This run uses the ASAP7 PDK with modified .lib files. The gates' delay, capacitance and power values were changed, so the results differ from those of the original ASAP7. The other PDK files (.lef, .gds, wire RC) are unchanged.

--- src/rtl/pipeline_controller.sv ---
// Pipeline hazard controller: stall/flush/enable generation, operand forwarding
// and data-memory wait/timeout tracking for a 5-stage in-order pipeline.
// Optional feature macro: PIPELINE_CONTROLLER_FORWARD_EN (E-stage forwarding;
// when undefined, forwarding is tied off and RAW hazards on E/M stall instead).
module pipeline_controller #(
  parameter int unsigned MEM_TIMEOUT = 255
) (
  input  logic        clk,
  input  logic        aclr,
  input  logic [4:0]  rs1_addrD,
  input  logic [4:0]  rs2_addrD,
  input  logic        rs1_useD,
  input  logic        rs2_useD,
  input  logic [4:0]  rd_addrE,
  input  logic        rd_wrenE,
  input  logic        ld_E,
  input  logic [4:0]  rs1_addrE,
  input  logic [4:0]  rs2_addrE,
  input  logic [4:0]  rd_addrM,
  input  logic        rd_wrenM,
  input  logic        mem_reqM,
  input  logic        mem_ackM,
  input  logic [4:0]  rd_addrW,
  input  logic        rd_wrenW,
  input  logic        br_takenE,
  output logic        en_pc,
  output logic        en_fd,
  output logic        en_de,
  output logic        en_em,
  output logic        en_mw,
  output logic        clr_fd,
  output logic        clr_de,
  output logic [1:0]  fwd_aE,
  output logic [1:0]  fwd_bE,
  output logic        mem_busy,
  output logic        mem_err,
  output logic [15:0] stall_cnt
);

  localparam int unsigned CW = 8;
  localparam int unsigned SW = 16;

  typedef enum logic [1:0] {RUN = 2'd0, WAIT = 2'd1, ERR = 2'd2} state_t;

  state_t        state, state_nxt;
  logic [CW-1:0] wait_cnt, wait_cnt_nxt;
  logic          mem_err_nxt;
  logic          br_pend, br_pend_nxt;
  logic [SW-1:0] stall_cnt_nxt;
  logic          freeze;
  logic          branch;
  logic          raw_stall;
  logic          rs1_hit_e, rs2_hit_e;

  // Decode sources that depend on the instruction currently in execute.
  assign rs1_hit_e = rd_wrenE && (rd_addrE != 5'd0) && rs1_useD && (rs1_addrD == rd_addrE);
  assign rs2_hit_e = rd_wrenE && (rd_addrE != 5'd0) && rs2_useD && (rs2_addrD == rd_addrE);

`ifdef PIPELINE_CONTROLLER_FORWARD_EN
  // Only a load in execute cannot be forwarded in time.
  assign raw_stall = ld_E && (rs1_hit_e || rs2_hit_e);

  // Memory stage holds the youngest value, so it wins over writeback.
  assign fwd_aE = (rd_wrenM && (rd_addrM != 5'd0) && (rd_addrM == rs1_addrE)) ? 2'b01 :
                  (rd_wrenW && (rd_addrW != 5'd0) && (rd_addrW == rs1_addrE)) ? 2'b10 : 2'b00;
  assign fwd_bE = (rd_wrenM && (rd_addrM != 5'd0) && (rd_addrM == rs2_addrE)) ? 2'b01 :
                  (rd_wrenW && (rd_addrW != 5'd0) && (rd_addrW == rs2_addrE)) ? 2'b10 : 2'b00;
`else
  logic rs1_hit_m, rs2_hit_m;
  logic unused_fwd_inputs;

  // Without bypassing, any in-flight E/M producer must drain first; W is covered by write-through.
  assign rs1_hit_m = rd_wrenM && (rd_addrM != 5'd0) && rs1_useD && (rs1_addrD == rd_addrM);
  assign rs2_hit_m = rd_wrenM && (rd_addrM != 5'd0) && rs2_useD && (rs2_addrD == rd_addrM);
  assign raw_stall = rs1_hit_e || rs2_hit_e || rs1_hit_m || rs2_hit_m;

  assign fwd_aE = 2'b00;
  assign fwd_bE = 2'b00;
  assign unused_fwd_inputs = ^{ld_E, rs1_addrE, rs2_addrE, rd_addrW, rd_wrenW};
`endif

  // State, wait counter, error flag, held branch and stall counter.
  always_ff @(posedge clk or posedge aclr) begin
    if (aclr) begin
      state     <= RUN;
      wait_cnt  <= '0;
      mem_err   <= 1'b0;
      br_pend   <= 1'b0;
      stall_cnt <= '0;
    end else begin
      state     <= state_nxt;
      wait_cnt  <= wait_cnt_nxt;
      mem_err   <= mem_err_nxt;
      br_pend   <= br_pend_nxt;
      stall_cnt <= stall_cnt_nxt;
    end
  end

  // Next-state logic and priority-resolved enables: freeze > branch > stall > run.
  always_comb begin
    state_nxt     = state;
    wait_cnt_nxt  = wait_cnt;
    mem_err_nxt   = mem_err;
    br_pend_nxt   = br_pend;
    stall_cnt_nxt = stall_cnt;
    en_pc         = 1'b1;
    en_fd         = 1'b1;
    en_de         = 1'b1;
    en_em         = 1'b1;
    en_mw         = 1'b1;
    clr_fd        = 1'b0;
    clr_de        = 1'b0;

    freeze   = (mem_reqM && !mem_ackM) || (state == ERR);
    branch   = !freeze && (br_takenE || br_pend);
    mem_busy = (state == WAIT) || freeze;

    case (state)
      RUN: begin
        if (mem_reqM && !mem_ackM) state_nxt = WAIT;
      end
      WAIT: begin
        if (mem_ackM) begin
          state_nxt    = RUN;
          wait_cnt_nxt = '0;
        end else if (wait_cnt == CW'(MEM_TIMEOUT - 1)) begin
          state_nxt    = ERR;
          mem_err_nxt  = 1'b1;
          wait_cnt_nxt = '0;
        end else begin
          wait_cnt_nxt = wait_cnt + CW'(1);
        end
      end
      ERR: begin
        state_nxt = ERR;
      end
      default: state_nxt = RUN;
    endcase

    if (freeze) begin
      en_pc = 1'b0;
      en_fd = 1'b0;
      en_de = 1'b0;
      en_em = 1'b0;
      en_mw = 1'b0;
    end else if (branch) begin
      clr_fd = 1'b1;
      clr_de = 1'b1;
    end else if (raw_stall) begin
      en_pc  = 1'b0;
      en_fd  = 1'b0;
      clr_de = 1'b1;
    end

    // A branch seen while frozen is remembered until the pipeline can move.
    br_pend_nxt = freeze ? (br_pend || br_takenE) : 1'b0;

    if (!en_fd && (stall_cnt != {SW{1'b1}})) stall_cnt_nxt = stall_cnt + SW'(1);
  end

endmodule

--- config.mk ---
export PLATFORM = asap7
export DESIGN_NAME = pipeline_controller
export DESIGN_NICKNAME = d
export VERILOG_FILES = /design/src/rtl/pipeline_controller.sv
export SDC_FILE = /design/constraint.sdc
export NUM_CORES = 1
export LEC_CHECK = 0
export BUFFER_PORTS_ARGS = -buffer_cell BUFx2_ASAP7_75t_R
export CAP_MARGIN = 30
export CORE_ASPECT_RATIO = 0.9
export CORE_MARGIN = 1
export CORE_UTILIZATION = 55
export CORNER = TC
export DETAILED_ROUTE_END_ITERATION = 6
export GPL_TIMING_DRIVEN = 0
export PLACE_DENSITY_LB_ADDON = 0.12
export SETUP_SLACK_MARGIN = 20.0
export SLEW_MARGIN = 25
export SYNTH_ARGS = -nofsm -noshare
export SYNTH_HDL_FRONTEND = slang
export SYNTH_SLANG_ARGS = --single-unit
export TC_NLDM_LIB_FILES = /design/modified/asap7sc7p5t_AO_RVT_TT_nldm_211120.lib /design/modified/asap7sc7p5t_INVBUF_RVT_TT_nldm_220122.lib /design/modified/asap7sc7p5t_OA_RVT_TT_nldm_211120.lib /design/modified/asap7sc7p5t_SIMPLE_RVT_TT_nldm_211120.lib /design/modified/asap7sc7p5t_SEQ_RVT_TT_nldm_220123.lib
export TNS_END_PERCENT = 20
--- constraint.sdc ---
# times in ps, capacitances in fF
create_clock -name clk -period 620 [get_ports clk]
set_clock_uncertainty 15 [all_clocks]
set_input_delay 124 -clock clk [delete_from_list [all_inputs] [get_ports clk]]
set_output_delay 124 -clock clk [all_outputs]
set_load 1 [all_outputs]
--- asap7_excerpts/config.mk ---
# Excerpt of asap7/config.mk
# A value set with ?= is a default, which the design's own settings replace.
export DONT_USE_CELLS          = *x1p*_ASAP7* *xp*_ASAP7*
export DONT_USE_CELLS          += SDF* ICG*
export PLACE_DENSITY ?= 0.60
export MIN_ROUTING_LAYER       ?= M2
export MIN_CLK_ROUTING_LAYER   ?= M4
export MAX_ROUTING_LAYER       ?= M7
--- asap7_excerpts/tech.lef ---
# Excerpt of asap7/lef/asap7_tech_1x_201209.lef
LAYER M1
  TYPE ROUTING ;
  DIRECTION VERTICAL ;
  PITCH 0.036 ;
  WIDTH 0.018 ;
END M1
LAYER M2
  TYPE ROUTING ;
  DIRECTION HORIZONTAL ;
  WIDTH 0.018 ;
  PITCH 0.045 0.036 ;
END M2
LAYER M3
  TYPE ROUTING ;
  DIRECTION VERTICAL ;
  PITCH 0.036 ;
  WIDTH 0.018 ;
END M3
LAYER M4
  TYPE ROUTING ;
  DIRECTION HORIZONTAL ;
  PITCH 0.048 ;
  WIDTH 0.024 ;
END M4
LAYER M5
  TYPE ROUTING ;
  DIRECTION VERTICAL ;
  PITCH 0.048 ;
  WIDTH 0.024 ;
END M5
LAYER M6
  TYPE ROUTING ;
  DIRECTION HORIZONTAL ;
  PITCH 0.064 ;
  WIDTH 0.032 ;
END M6
LAYER M7
  TYPE ROUTING ;
  DIRECTION VERTICAL ;
  PITCH 0.064 ;
  WIDTH 0.032 ;
  TYPE ROUTING ;
  DIRECTION VERTICAL ;
END M7
# Excerpt of asap7/lef/asap7sc7p5t_28_R_1x_220121a.lef
SITE asap7sc7p5t
  CLASS CORE ;
  SIZE 0.054 BY 0.270 ;
END asap7sc7p5t
--- asap7_excerpts/setRC.tcl ---
# Excerpt of asap7/setRC.tcl
# kohm/um and fF/um, for estimates until the routed wires are extracted.
set_layer_rc -layer M2 -resistance 4.62311E-02 -capacitance 1.84542E-01
set_layer_rc -layer M3 -resistance 3.63251E-02 -capacitance 1.53955E-01
set_layer_rc -layer M4 -resistance 2.03083E-02 -capacitance 1.89434E-01
set_layer_rc -layer M5 -resistance 1.93005E-02 -capacitance 1.71593E-01
set_layer_rc -layer M6 -resistance 1.18619E-02 -capacitance 1.76146E-01
set_layer_rc -layer M7 -resistance 1.25311E-02 -capacitance 1.47030E-01
set_wire_rc -signal -resistance 3.23151E-02 -capacitance 1.73323E-01
set_wire_rc -clock -resistance 5.13971E-02 -capacitance 1.44549E-01
--- asap7_excerpts/modified/cells.lib ---
/* Modified .lib (not the original ASAP7 values) */
/* An excerpt, not the whole library; the values are the modified ones that the flow read. It holds,
   for a selection of cell families, the type with the most total area after synthesis of run 1. It
   also covers part of the worst setup path after layout of run 1. Delay tables are given for some
   arcs of that path, cut to the rows and columns near its slews and loads. Of an arc's conditions,
   only those that set its delay on the path are kept. The other tables are samples, cut to their
   first index points. Units and nominal conditions, the same in each file, are given once. Other
   cells, attributes and tables are omitted. */
/* /design/modified/asap7sc7p5t_AO_RVT_TT_nldm_211120.lib (modified) */
library (asap7sc7p5t_AO_RVT_TT_nldm_211120) {
  delay_model : table_lookup;
  capacitive_load_unit (1,ff);
  leakage_power_unit : "1pW";
  time_unit : "1ps";
  voltage_unit : "1V";
  nom_voltage : 0.7;
  lu_table_template (delay_template_7x7_x1) {
    variable_1 : input_net_transition;
    variable_2 : total_output_net_capacitance;
  }
  cell (AO21x1_ASAP7_75t_R) {
    area : 0.08748;
    leakage_power () {
      value : 189.279;
    }
    pin (Y) {
      direction : output;
      function : "(A1 * A2) + (B)";
    }
    pin (A1) {
      direction : input;
      capacitance : 0.494862;
    }
    pin (A2) {
      direction : input;
      capacitance : 0.507318;
    }
    pin (B) {
      direction : input;
      capacitance : 0.507956;
    }
  }
  cell (AOI21x1_ASAP7_75t_R) {
    area : 0.11664;
    pin (Y) {
      direction : output;
      function : "(!A1 * !B) + (!A2 * !B)";
      timing () {
        related_pin : "A1";
        timing_sense : negative_unate;
        timing_type : combinational;
        cell_rise (delay_template_7x7_x1) {
          index_1 ("10, 20");
          index_2 ("5.76, 11.52");
          values ( \
            "33.1722, 57.0736", \
            "35.9894, 59.973" \
          );
        }
      }
    }
    pin (A1) {
      direction : input;
      capacitance : 0.990143;
    }
    pin (A2) {
      direction : input;
      capacitance : 0.857327;
    }
    pin (B) {
      direction : input;
      capacitance : 1.00959;
    }
  }
}
/* /design/modified/asap7sc7p5t_INVBUF_RVT_TT_nldm_220122.lib (modified) */
library (asap7sc7p5t_INVBUF_RVT_TT_nldm_211120) {
  lu_table_template (delay_template_7x7_x1) {
    variable_1 : input_net_transition;
    variable_2 : total_output_net_capacitance;
  }
  cell (BUFx2_ASAP7_75t_R) {
    area : 0.0729;
    leakage_power () {
      value : 162.347;
    }
    pin (Y) {
      direction : output;
      function : "A";
      timing () {
        related_pin : "A";
        timing_sense : positive_unate;
        timing_type : combinational;
        cell_rise (delay_template_7x7_x1) {
          index_1 ("5, 10, 20, 40, 80");
          index_2 ("1.44, 2.88, 5.76, 11.52");
          values ( \
            "10.2835, 12.2968, 15.9249, 22.8707", \
            "11.3629, 13.334, 17.0285, 23.933", \
            "13.3246, 15.309, 18.9211, 25.8239", \
            "16.5775, 18.624, 22.2737, 29.2061", \
            "20.9853, 23.0928, 26.769, 33.7387" \
          );
        }
      }
    }
    pin (A) {
      direction : input;
      capacitance : 0.518251;
    }
  }
  cell (INVx1_ASAP7_75t_R) {
    area : 0.04374;
    leakage_power () {
      value : 112.549;
    }
    pin (Y) {
      direction : output;
      function : "!A";
      timing () {
        related_pin : "A";
        timing_sense : negative_unate;
        timing_type : combinational;
        cell_rise (delay_template_7x7_x1) {
          index_1 ("5, 10");
          index_2 ("0.72, 1.44, 2.88");
          values ( \
            "6.14736, 8.75871, 13.8622", \
            "7.74243, 10.3382, 15.4085" \
          );
        }
      }
    }
    pin (A) {
      direction : input;
      capacitance : 0.657124;
    }
  }
}
/* /design/modified/asap7sc7p5t_OA_RVT_TT_nldm_211120.lib (modified) */
library (asap7sc7p5t_OA_RVT_TT_nldm_211120) {
  lu_table_template (delay_template_7x7_x1) {
    variable_1 : input_net_transition;
    variable_2 : total_output_net_capacitance;
  }
  cell (OA211x2_ASAP7_75t_R) {
    area : 0.11664;
    leakage_power () {
      value : 198.058;
    }
    pin (Y) {
      direction : output;
      function : "(A1 * B * C) + (A2 * B * C)";
      timing () {
        related_pin : "A1";
        timing_sense : positive_unate;
        timing_type : combinational;
        cell_fall (delay_template_7x7_x1) {
          index_1 ("5, 10");
          index_2 ("1.44, 2.88, 5.76");
          values ( \
            "32.0107, 36.012, 42.4505", \
            "33.2327, 37.204, 43.6226" \
          );
        }
      }
      timing () {
        related_pin : "B";
        timing_sense : positive_unate;
        timing_type : combinational;
        when : "(A1 * A2 * C)";
        cell_fall (delay_template_7x7_x1) {
          index_1 ("5, 10");
          index_2 ("1.44, 2.88, 5.76");
          values ( \
            "35.4409, 39.4901, 45.9825", \
            "37.2038, 41.2869, 47.741" \
          );
        }
      }
    }
    pin (A1) {
      direction : input;
      capacitance : 0.551544;
    }
    pin (A2) {
      direction : input;
      capacitance : 0.584106;
    }
    pin (B) {
      direction : input;
      capacitance : 0.445008;
    }
    pin (C) {
      direction : input;
      capacitance : 0.457033;
    }
  }
}
/* /design/modified/asap7sc7p5t_SIMPLE_RVT_TT_nldm_211120.lib (modified) */
library (asap7sc7p5t_SIMPLE_RVT_TT_nldm_211120) {
  lu_table_template (delay_template_7x7_x1) {
    variable_1 : input_net_transition;
    variable_2 : total_output_net_capacitance;
  }
  power_lut_template (power_template_7x7_x1) {
    variable_1 : input_transition_time;
    variable_2 : total_output_net_capacitance;
  }
  cell (AND3x1_ASAP7_75t_R) {
    area : 0.08748;
    leakage_power () {
      value : 140.056;
    }
    pin (Y) {
      direction : output;
      function : "(A * B * C)";
    }
    pin (A) {
      direction : input;
      capacitance : 0.454111;
    }
    pin (B) {
      direction : input;
      capacitance : 0.425822;
    }
    pin (C) {
      direction : input;
      capacitance : 0.425263;
    }
  }
  cell (AND4x1_ASAP7_75t_R) {
    area : 0.10206;
    pin (Y) {
      direction : output;
      function : "(A * B * C * D)";
      timing () {
        related_pin : "A";
        timing_sense : positive_unate;
        timing_type : combinational;
        cell_fall (delay_template_7x7_x1) {
          index_1 ("10, 20");
          index_2 ("0.72, 1.44");
          values ( \
            "10.9591, 12.806", \
            "13.28, 15.1278" \
          );
        }
      }
    }
    pin (A) {
      direction : input;
      capacitance : 0.457857;
    }
    pin (B) {
      direction : input;
      capacitance : 0.425441;
    }
    pin (C) {
      direction : input;
      capacitance : 0.422964;
    }
    pin (D) {
      direction : input;
      capacitance : 0.43719;
    }
  }
  cell (NAND2x1_ASAP7_75t_R) {
    area : 0.08748;
    leakage_power () {
      value : 228.089;
    }
    pin (Y) {
      direction : output;
      function : "(!A) + (!B)";
      timing () {
        related_pin : "A";
        timing_sense : negative_unate;
        timing_type : combinational;
        cell_rise (delay_template_7x7_x1) {
          index_1 ("5, 10, 20");
          index_2 ("0.72, 1.44, 2.88");
          values ( \
            "6.84889, 8.80526, 12.621", \
            "7.98105, 10.0016, 13.8047", \
            "10.3955, 12.378, 16.2281" \
          );
        }
      }
    }
    pin (A) {
      direction : input;
      capacitance : 1.04959;
    }
    pin (B) {
      direction : input;
      capacitance : 1.04975;
    }
  }
  cell (NOR2x1_ASAP7_75t_R) {
    area : 0.08748;
    leakage_power () {
      value : 141.969;
    }
    pin (Y) {
      direction : output;
      function : "(!A * !B)";
      timing () {
        related_pin : "A";
        timing_sense : negative_unate;
        timing_type : combinational;
        cell_rise (delay_template_7x7_x1) {
          index_1 ("5, 10, 20");
          index_2 ("0.72, 1.44");
          values ( \
            "6.83716, 8.90402", \
            "7.94484, 10.028", \
            "9.70351, 12.0216" \
          );
        }
      }
    }
    pin (A) {
      direction : input;
      capacitance : 0.741006;
    }
    pin (B) {
      direction : input;
      capacitance : 0.752713;
    }
  }
  cell (OR4x1_ASAP7_75t_R) {
    area : 0.10206;
    leakage_power () {
      value : 153.671;
    }
    pin (Y) {
      direction : output;
      function : "(A) + (B) + (C) + (D)";
      timing () {
        related_pin : "A";
        timing_sense : positive_unate;
        timing_type : combinational;
        cell_rise (delay_template_7x7_x1) {
          index_1 ("5, 10, 20");
          index_2 ("0.72, 1.44, 2.88");
          values ( \
            "12.8217, 15.7341, 21.2659", \
            "14.4318, 17.3305, 22.8675", \
            "17.201, 20.1013, 25.6455" \
          );
        }
      }
      internal_power () {
        related_pin : "D";
        rise_power (power_template_7x7_x1) {
          index_1 ("5, 10");
          index_2 ("0.72, 1.44, 2.88");
          values ( \
            "0.0567552, 0.0590903, 0.061124", \
            "0.054941, 0.0571646, 0.0592991" \
          );
        }
      }
    }
    pin (A) {
      direction : input;
      capacitance : 0.625984;
    }
    pin (B) {
      direction : input;
      capacitance : 0.579448;
    }
    pin (C) {
      direction : input;
      capacitance : 0.575166;
    }
    pin (D) {
      direction : input;
      capacitance : 0.595594;
    }
  }
  cell (TIEHIx1_ASAP7_75t_R) {
    area : 0.04374;
    leakage_power () {
      value : 1.81504;
    }
    pin (H) {
      direction : output;
      function : "1";
    }
  }
  cell (XNOR2x2_ASAP7_75t_R) {
    area : 0.16038;
    leakage_power () {
      value : 444.69;
    }
    pin (Y) {
      direction : output;
      function : "(A * B) + (!A * !B)";
      timing () {
        related_pin : "B";
        timing_sense : negative_unate;
        timing_type : combinational;
        when : "!A";
        cell_fall (delay_template_7x7_x1) {
          index_1 ("10, 20");
          index_2 ("1.44, 2.88, 5.76");
          values ( \
            "24.573, 27.0712, 31.1743", \
            "26.3844, 28.8993, 32.997" \
          );
        }
      }
      internal_power () {
        related_pin : "B";
        when : "!A";
        rise_power (power_template_7x7_x1) {
          index_1 ("5, 10");
          index_2 ("1.44, 2.88");
          values ( \
            "0.328093, 0.333344", \
            "0.32544, 0.330474" \
          );
        }
      }
    }
    pin (A) {
      direction : input;
      capacitance : 0.924022;
    }
    pin (B) {
      direction : input;
      capacitance : 0.893331;
    }
  }
}
/* /design/modified/asap7sc7p5t_SEQ_RVT_TT_nldm_220123.lib (modified) */
library (asap7sc7p5t_SEQ_RVT_TT_nldm_220123) {
  lu_table_template (delay_template_7x7) {
    variable_1 : input_net_transition;
    variable_2 : total_output_net_capacitance;
  }
  power_lut_template (passive_power_template_7x1) {
    variable_1 : input_transition_time;
  }
  cell (DFFASRHQNx1_ASAP7_75t_R) {
    area : 0.37908;
    leakage_power () {
      value : 406.863;
    }
    pin (QN) {
      direction : output;
      function : "IQN";
      timing () {
        related_pin : "CLK";
        timing_sense : non_unate;
        timing_type : rising_edge;
        cell_rise (delay_template_7x7) {
          index_1 ("5, 10");
          index_2 ("0.72, 1.44, 2.88");
          values ( \
            "45.6445, 50.2606, 57.8514", \
            "47.1795, 51.7941, 59.3901" \
          );
        }
      }
    }
    pin (CLK) {
      direction : input;
      capacitance : 0.347174;
      internal_power () {
        when : "(!D * !RESETN * !SETN * !QN)";
        rise_power (passive_power_template_7x1) {
          index_1 ("5, 10, 20");
          values ( \
            "0.216281, 0.213927, 0.209975" \
          );
        }
      }
    }
    pin (D) {
      direction : input;
      capacitance : 0.421259;
    }
    pin (RESETN) {
      direction : input;
      capacitance : 0.554842;
    }
    pin (SETN) {
      direction : input;
      capacitance : 0.809588;
    }
    ff (IQN,IQNN) {
      clear : "!SETN";
      clocked_on : "CLK";
      next_state : "!D";
      preset : "!RESETN";
    }
  }
}
Results with the modified .lib:
# Word-level counts from Yosys, hierarchy flattened
# Index checks and enable logic that the tools add are counted.
[op_classes]
n_shift = 0
reduce_logical = 27
mul = 0
n_addsub = 2
n_eq_ne = 10
n_mux = 16
bitwise = 1
order_cmp = 0
div_mod_pow = 0
[op_table]
columns = ["op", "count"]
rows = [
  ["$eq A5 B5 Y1", 4],
  ["$add A16 B1 Y16 const B", 1],
  ["$mux W8", 2],
  ["$ne A16 B16 Y1 const B", 1],
  ["$logic_and A1 B1 Y1", 13],
  ["$mux W1", 10],
  ["$reduce_bool A5 Y1", 2],
  ["$add A8 B1 Y8 const B", 1],
  ["$eq A8 B8 Y1 const B", 1],
  ["$logic_or A1 B1 Y1", 6],
  ["$mux W2", 3],
  ["$pmux W2 S3", 1],
  ["$logic_not A1 Y1", 3],
  ["$ne A3 B2 Y1 const B", 1],
  ["$reduce_and A3 Y1", 1],
  ["$eq A2 B1 Y1 const B", 1],
  ["$eq A2 B2 Y1 const B", 1],
  ["$logic_not A2 Y1", 1],
  ["$ne A2 B2 Y1 const B", 1],
  ["$reduce_and A2 Y1", 1],
  ["$not A1 Y1", 1],
]
[word_totals]
out_inout_bits = 29
latchBits = 0
rom_bits = 0
ram_bits = 0
n_memories = 0
word_cells = 61
register_bits = 28

# Longest topological paths before layout
# Gate-level depths: netlist of run 1.
[logic_depth]
word_depth = 12
depth_mapped = 8
mapped_depth_nobuf = 7

# Worst setup path before layout of run 1
# Ideal clock, no wire load.
[synth_timing]
kind = "in2out"
startpoint = "in rd_addrM[1]"
endpoint = "out en_pc"
arrival_ps = 289.5
cell_stages = 7
slack_ps = 191.5
path_cell_list = "XNOR2x2 > OA211x2 > AND4x1 > OA211x2 > AOI21x1 > BUFx2 > BUFx2"
[synth_between]
elab_chain_cells = 9
word_cells_on_any_way = 13
cone_classes = "eq/ne: 2; mux: 3; reduce/logical: 8"
[synth_lines]
columns = ["element", "line_no", "rtl"]
rows = [
  ["start: declaration", "19", "input logic [4:0] rd_addrM,"],
  ["$reduce_bool A5 Y1", "73, 74", ""],
  ["$logic_and A1 B1 Y1", "73, 74", ""],
  ["$logic_and A1 B1 Y1 (2 in a row)", "73", "assign rs1_hit_m = rd_wrenM && (rd_addrM != 5'd0) && rs1_useD && (rs1_addrD == rd_addrM);"],
  ["$logic_or A1 B1 Y1", "75", "assign raw_stall = rs1_hit_e || rs2_hit_e || rs1_hit_m || rs2_hit_m;"],
  ["$logic_or A1 B1 Y1 (*)", "75", ""],
  ["$mux W1 (*) (3 in a row)", "--", ""],
  ["end: declaration", "26", "output logic en_pc,"],
]
# Every way passes the cells marked *; elsewhere a longest branch is shown, timed or not.

# Worst setup path in the final report of run 1
[layout_timing]
startpoint = "in rd_addrM[1]"
endpoint = "out en_pc"
[layout_between]
elab_chain_cells = 9
word_cells_on_any_way = 13
cone_classes = "eq/ne: 2; mux: 3; reduce/logical: 8"
[layout_lines]
columns = ["element", "line_no", "rtl"]
rows = [
  ["$reduce_bool A5 Y1", "73, 74", ""],
  ["$logic_and A1 B1 Y1", "73, 74", ""],
  ["$logic_and A1 B1 Y1 (2 in a row)", "73", ""],
  ["$logic_or A1 B1 Y1", "75", ""],
  ["$logic_or A1 B1 Y1 (*)", "75", ""],
  ["$mux W1 (*)", "149", "end else if (raw_stall) begin"],
  ["$mux W1 (*)", "146", "end else if (branch) begin"],
  ["$mux W1 (*)", "140", "if (freeze) begin"],
]
# Marks and branches as above.

# Cells and area after synthesis of run 1, for the excerpt's cell types
[synth_cell_usage]
columns = ["cell_type", "count", "area_um2"]
rows = [
  ["DFFASRHQNx1", 28, 10.614],
  ["XNOR2x2", 31, 4.972],
  ["OR4x1", 13, 1.327],
  ["INVx1", 26, 1.137],
  ["NAND2x1", 12, 1.050],
  ["AND3x1", 7, 0.612],
  ["BUFx2", 8, 0.583],
  ["AND4x1", 5, 0.510],
  ["NOR2x1", 4, 0.350],
  ["OA211x2", 3, 0.350],
  ["AO21x1", 3, 0.262],
  ["AOI21x1", 2, 0.233],
  ["TIEHIx1", 1, 0.044],
  ["types not in the excerpt (12)", 41, 4.184],
  ["total", 184, 26.229],
]

# Cell delays on the worst setup path of the routed design of run 1
# With extracted wires. A load is pins plus wire; the timer also models wire resistance, so a delay can differ from the table's value at that load.
[layout_path_start]
kind = "in2out"
port_arrival_ps = 124.0
[layout_path_arcs]
columns = ["cell_type", "pins", "edges", "input_wire_delay_ps", "input_slew_ps", "fanout", "load_cap_fF", "arc_delay_ps", "t_out_ps"]
rows = [
  ["BUFx2", "A -> Y", "rise -> rise", 0.0, 0.1, 3, 2.79, 10.9, 135.0],
  ["XNOR2x2", "B -> Y", "rise -> fall", 0.5, 10.2, 1, 0.48, 22.9, 158.4],
  ["OA211x2", "B -> Y", "fall -> fall", 0.0, 6.0, 1, 0.55, 33.3, 191.7],
  ["AND4x1", "A -> Y", "fall -> fall", 0.0, 12.5, 1, 0.93, 12.0, 203.8],
  ["OA211x2", "A1 -> Y", "fall -> fall", 0.1, 6.9, 2, 2.21, 34.4, 238.4],
  ["AOI21x1", "A1 -> Y", "fall -> rise", 0.5, 18.7, 9, 6.21, 36.8, 275.7],
  ["BUFx2", "A -> Y", "rise -> rise", 1.4, 66.1, 11, 8.17, 27.8, 304.8],
  ["BUFx2", "A -> Y", "rise -> rise", 0.5, 25.4, 1, 0.65, 13.1, 318.3],
  ["BUFx2", "A -> Y", "rise -> rise", 0.1, 4.6, 1, 1.16, 9.8, 328.1],
]
[layout_capture]
arrival_ps = 328.3
required_ps = 481.0
slack_ps = 152.7

Results with the modified .lib:
==> results of run 1 <==
[power groups by stage]
stage | logic (mW) | registers, mW | clock network (mW)
floorplan | 0.00706 | 0.0275 | 0
global placement | 0.0112 | 0.0275 | 0
detailed placement | 0.0112 | 0.0275 | 0
CTS | 0.0113 | 0.0267 | 0.0160
global route | 0.0121 | 0.0266 | 0.0173
finish | 0.0113 | 0.0267 | 0.0156
[cell families after synthesis]
group | after synthesis
xor+xnor | 33
flops | 28
other cells | 2
simple gates | 71
buf+inv | 35
compound gates | 15
[per-stage QoR]
step	power [mW]	utilization	instances	instance area, um^2
4_1_cts	0.0540	0.735	317	33.0
2_1_floorplan	0.0346	-	214	27.5
6_report	0.0536	0.735	317	33.0
3_3_place_gp	0.0386	0.729	313	32.7
5_1_grt	0.0560	0.735	317	33.0
3_5_place_dp	0.0387	0.729	313	32.7
[metal layers]
| metal | global-route usage | wire, um | up-vias |
|---|---|---|---|
| M1 | - | - | 748 |
| M2 | 0.176 | 184 | 991 |
| M3 | 0.137 | 216 | 133 |
| M4 | 0.0235 | 43 | 35 |
| M5 | 0.0232 | 20 | 0 |
| M6 | 0 | 0 | 0 |
| M7 | 0 | 0 | - |
[state kept, by name (all words and copies together), names as in the netlist]
name / flops
br_pend: 1
state: 2
mem_err: 1
stall_cnt: 16
wait_cnt: 8
[worst max-delay path by stage]
stage            end  slack, ps  cells after the start
5_1_grt        en_pc        147                      9
2_1_floorplan  en_pc        192                      7
3_3_place_gp   en_pc        154                      9
4_1_cts        en_pc        153                      9
6_report       en_pc        153                      9
3_5_place_dp   en_pc        153                      9
[cell usage in the layout (no fill, tap or decap), drive strengths merged, types with 3 or more instances in the layout]
cell        n
AND2        6
AND3        7
AND4        5
AO21        3
BUF        65
DFFASRHQN  28
INV        27
NAND2      12
NOR2        4
OA21        3
OA211       3
OR2         6
OR3        12
OR4        13
OR5         5
TIEHI      28
TIELO       4
XNOR2      31
[cell type report]
type	count	area, um^2	area share
multi-input cells	119	13.7	0.416
flip-flops and latches	28	10.6	0.322
repair buffers	53	3.86	0.117
tie cells	32	1.40	0.0424
well taps	46	1.34	0.0406
inverters	26	1.14	0.0345
plain buffers	9	0.671	0.0203
clock buffers	3	0.219	0.00663
clock inverters	1	0.0437	0.00133
[critical path, cell delays in order]
cell and delay (ps):
BUFx2 11, XNOR2x2 23, OA211x2 33, AND4x1 12, OA211x2 34, AOI21x1 37, BUFx2 28, BUFx2 13
BUFx2 10
==> run metrics, run 1 <==
status finished, final reports clean; XOR/XNOR share of the synthesized area 0.202; Worst-Margin Slew 163 ps; drt via density 6.02; clock network power share 0.291; max frequency 2.14 GHz; Period Utilization, post-route 0.754; gpl congestion 0.533; Final Slew Violations 0; Ys Warns 1; total global-route track usage 0.0734; compound-gate portion of the synthesized area 0.0661; routed vias 1,907; number of synthesized register bits 28; Seq/Total Area, Yosys 0.405; Worst-path clk slew 22 ps; drt pass-1 iters 2; sw frac 0.342; Pint 0.0352 mW; PostCTS Resize Cnt 0; reg2reg start stall_cnt[0]; Seq pwr share 0.497; number of global-route vias before repair 1,786; RSZ-0062 raised after global routing false; maximum VDD drop 0.848 mV; Synth area leaders DFFASRHQNx1, XNOR2x2, OR4x1; global-route wire length before repair 777 um; R2R setup slack 274 ps; Fin. Hold Viols 0; static leakage power 41.6 nW; hold endpoint mem_err; most instantiated cells after synthesis XNOR2x2, DFFASRHQNx1, INVx1; largest net degree at the start of global routing 29; ANT cells 0; Setup Viol. Count Final 0; initial DRC count 22; die footprint 79.3 um^2; Synth Flop Type DFFASRHQNx1; Root Driver BUFx2; CP arrival 328 ps; Initial Util 0.584; post-synth top area share 0.405; largest family of logic cells by synthesized area simple AND/OR/NAND/NOR gates; Skew-Pair Late Insertion Delay 28 ps; CORE AREA 44.9 um^2; simple-gate share of the synthesized area 0.255; Post-DRT Antenna Nets 0; r2r worst-path depth 8; final setup margin 153 ps; fin crit period 467 ps; WP data required 481 ps; worst hold path startpoint mem_err; gr ovfl total 0; Critical Path Start Type input port; WHS Path Cells 1; Die Ht 8.55 um; hpwl dp 390 um; synthesized-area fraction occupied by adder cells 0; Mapped Avg Cell Area 0.143 um^2; Setup crit end kind output port; Crit. Startpoint rd_addrM[1]; Layout fillers 277; clock sink count 28; cts bufs inserted 3; final wirelength 465 um; post-placement setup slack 153 ps; I/O Pins 75; number of cell rows 23; max-cap check violation count 0; combinational share of power 0.211; most frequent cell after synthesis XNOR2x2; reg2reg end stall_cnt[2]; share of layout cells above drive strength 1 0.432; HP Class reg -> reg; Min Hold Slack 31.5 ps; PwrDens 1620 nW/um^2; # DRC 0; Synth Instances 184; CTS tree done; post-CTS setup buffers 0; total net switching power 0.0183 mW; Port Buffer Count 53; kind of critical path in -> out; Die X 9.28 um; Post-CTS Hold Fix Bufs 0; Worst Path Max Fanout 11; Area Growth Syn to Fin 25.8%; library cells used by synthesis 25; ys async rst share 1.00; H-tree depth 1; post-synth top area cell DFFASRHQNx1; Slew HR 0.491; clk buf depth 2; Final nets 318; Mapped Area 26.2 um^2; DR WL/cell 1.47 um; Total Neg Setup Slack 0 ps
(Power assumes the default switching activity.)
==> run 2: changes to the inputs <==
--- a/config.mk
+++ b/config.mk
@@ -5,11 +5,12 @@
 export SDC_FILE = /design/constraint.sdc
 export NUM_CORES = 1
 export LEC_CHECK = 0
+export ABC_AREA = 1
 export BUFFER_PORTS_ARGS = -buffer_cell BUFx2_ASAP7_75t_R
 export CAP_MARGIN = 30
 export CORE_ASPECT_RATIO = 0.9
 export CORE_MARGIN = 1
-export CORE_UTILIZATION = 55
+export CORE_UTILIZATION = 56
 export CORNER = TC
 export DETAILED_ROUTE_END_ITERATION = 6
 export GPL_TIMING_DRIVEN = 0
==> constraint.sdc (replaced) <==
# times in ps, capacitances in fF
create_clock -name clk -period 430 [get_ports clk]
set_clock_uncertainty 15 [all_clocks]
set_input_delay 86 -clock clk [delete_from_list [all_inputs] [get_ports clk]]
set_output_delay 86 -clock clk [all_outputs]
set_load 1 [all_outputs]
Results with the modified .lib:
==> run metrics, run 2 <==
status finished, final reports clean; Worst-Margin Slew 172 ps (+9.52 ps); Mapped Area 41.0 um^2 (+56%); max-cap check violation count 0 (unchanged); Biggest register stall_cnt; most instantiated cells after synthesis NOR2x1, NOR2x2, INVx1; Worst-path clk slew 23 ps (+2 ps); number of cell rows 29 (+26%); Setup Viol. Count Final 0 (unchanged); share of layout cells above drive strength 1 0.441 (+0.00890); clk buf depth 2 (unchanged); cts bufs inserted 3 (unchanged); max frequency 3.24 GHz; ys async rst share 1.00 (unchanged); most frequent cells in the layout BUFx2, NOR2x1, NOR2x2, INVx1; Worst Path Max Fanout 4 (-7); WP data required 329 ps (-152 ps); Slew HR 0.461 (-0.0298); most common cell after layout, fill and taps aside BUFx2; crit-path max cell delay 27 ps (-10 ps); Synth area leaders DFFASRHQNx1, NOR2x2, NOR2x1; die footprint 112 um^2 (+41%); post-placement setup slack 120 ps (-33.4 ps); largest net degree at the start of global routing 29 (unchanged); gr ovfl total 0 (unchanged); Post-CTS Hold Fix Bufs 0 (unchanged); library cells used by synthesis 31 (+24%); drt via density 5.60 (-6.9%); # DRC 0 (unchanged); routed vias 2,448 (+28%); Seq/Total Area, Yosys 0.259 (-0.146); clock sink count 28 (unchanged); clock network power share 0.072 (-0.219); Synth Instances 292 (+59%); initial DRC count 24 (+9.1%); Final Slew Violations 0 (unchanged); Setup crit end kind output port; combinational share of power 0.603 (+0.392); I/O Pins 75 (unchanged); total net switching power 0.170 mW (+830%); Layout fillers 399 (+44%); static leakage power 58.8 nW (+41%); Min Hold Slack 31.3 ps (-0.181 ps); Pint 0.174 mW (+390%); Port Buffer Count 53 (unchanged); global-route wire length before repair 1060 um (+36%); Synth Flop Type DFFASRHQNx1; gpl congestion 0.525 (-1.6%); Total Neg Setup Slack 0 ps (unchanged); Root Driver BUFx2; PostCTS Resize Cnt 0 (unchanged); Post-DRT Antenna Nets 0 (unchanged); Final nets 426 (+34%); CTS tree done; post-synth top area cell DFFASRHQNx1; H-tree depth 1 (unchanged); number of synthesized register bits 28 (unchanged); HP Class reg -> reg; Largest register FFs 16 (unchanged); Period Utilization, post-route 0.717; Ys Warns 1 (unchanged); drt pass-1 iters 3 (+1); CP most frequent cell BUFx2; fin crit period 308 ps; most frequent cell after synthesis NOR2x1; post-CTS setup buffers 0 (unchanged); Mapped Avg Cell Area 0.141 um^2 (-1.4%); Die Ht 10.1 um (+18%); Die X 11.0 um (+19%); DR WL/cell 1.41 um (-3.7%); Skew-Pair Late Insertion Delay 30 ps (+3 ps); final wirelength 617 um (+33%); CP arrival 207 ps (-121 ps); CORE AREA 70.2 um^2 (+56%); final setup margin 122 ps (-30.9 ps); Seq pwr share 0.325 (-0.172); Critical Path Start Type input port; total global-route track usage 0.0725 (-0.000844); Slowest cell on crit path AO21x1; PwrDens 7140 nW/um^2 (+340%); ANT cells 0 (unchanged); post-synth top area share 0.259 (-0.146); hpwl dp 542 um (+39%); Fin. Hold Viols 0 (unchanged); sw frac 0.495 (+0.154); maximum VDD drop 2.34 mV (+180%); kind of critical path in -> out; number of global-route vias before repair 2,498 (+40%); top flop regs stall_cnt (16), wait_cnt (8), state (2); critical-path cell list BUFx2 > NOR3x1 > AO21x1 > INVx1 > NAND2x2 > NAND3x2 > NAND2x2 > BUFx2 > BUFx2; Area Growth Syn to Fin 17.4%; RSZ-0062 raised after global routing false; Initial Util 0.585 (+0.000848)
run 2: cell count changes after synthesis, sizes merged, moves of 6 or more:
cell,change
XOR2,+21
NOR2,+76
NOR3,+15
OR4,-13
OR3,-11
INV,+20
NAND2,+20
OR2,-6
XNOR2,-22
NAND3,+14
run 2: final timing paths:
path | start | slack (ps) | cells past startpoint | endpoint
min in group asynchronous | aclr | 76 | 2 | wait_cnt[2]
min | mem_err | 31 | 1 | mem_err
max in group asynchronous | aclr | 294 | 2 | stall_cnt[15]
max | rd_addrM[4] | 122 | 9 | en_pc
min reg2reg | mem_err | 31 | 1 | mem_err
max reg2reg | stall_cnt[1] | 197 | 9 | stall_cnt[12]
run 2: critical path: cells and delay by family:
kind	cells	cell delay [ps]
buffers and inverters	4	50
AOI/OAI and AO/OA	1	27
and+or+nand+nor	4	42
run 2: cell type report:
class / instances / area, um^2 / area share
Sequential cell: 28 / 10.6 / 0.220
Buffer: 11 / 1.25 / 0.0260
Inverter: 46 / 2.30 / 0.0478
Clock buffer: 3 / 0.219 / 0.00454
Tie cell: 32 / 1.40 / 0.0291
Clock inverter: 1 / 0.0583 / 0.00121
Multi-Input combinational cell: 205 / 26.8 / 0.556
Tap cell: 58 / 1.69 / 0.0351
Timing Repair Buffer: 53 / 3.86 / 0.0802
run 2: logic make-up after synthesis:
kind of cell,share of synthesized area
AOI/OAI and AO/OA,0.0245
xor gates and xnor gates,0.130
buffers and inverters,0.0867
DFF,0.259
other,0.00213
and+or+nand+nor,0.498
run 2: power groups by stage:
stage / clock (mW) / combinational (mW) / sequential, mW
floorplan: 0 / 0.174 / 0.111
global placement: 0 / 0.205 / 0.114
detailed placement: 0 / 0.209 / 0.114
CTS: 0.0257 / 0.210 / 0.112
global route: 0.0275 / 0.219 / 0.114
finish: 0.0247 / 0.208 / 0.112
run 2: layer usage:
metal	vias to the layer above	GRT usage	wire, um	part of all wire
M6	0	0	0	0
M3	94	0.153	313	0.51
M1	980	-	-	-
M5	0	0.0211	30	0.049
M7	-	0	0	0
M4	35	0.0252	49	0.079
M2	1339	0.153	223	0.36
run 2: stage by stage:
| stage | cell area, um^2 | instances | total power, mW | utilization |
|---|---|---|---|---|
| final | 48.2 | 437 | 0.344 | 0.686 |
| after global routing | 48.2 | 437 | 0.360 | 0.686 |
| after CTS | 48.2 | 437 | 0.348 | 0.686 |
| after detailed placement | 47.9 | 433 | 0.323 | 0.682 |
| after global placement | 47.9 | 433 | 0.319 | 0.682 |
| after floorplan | 42.3 | 322 | 0.285 | - |
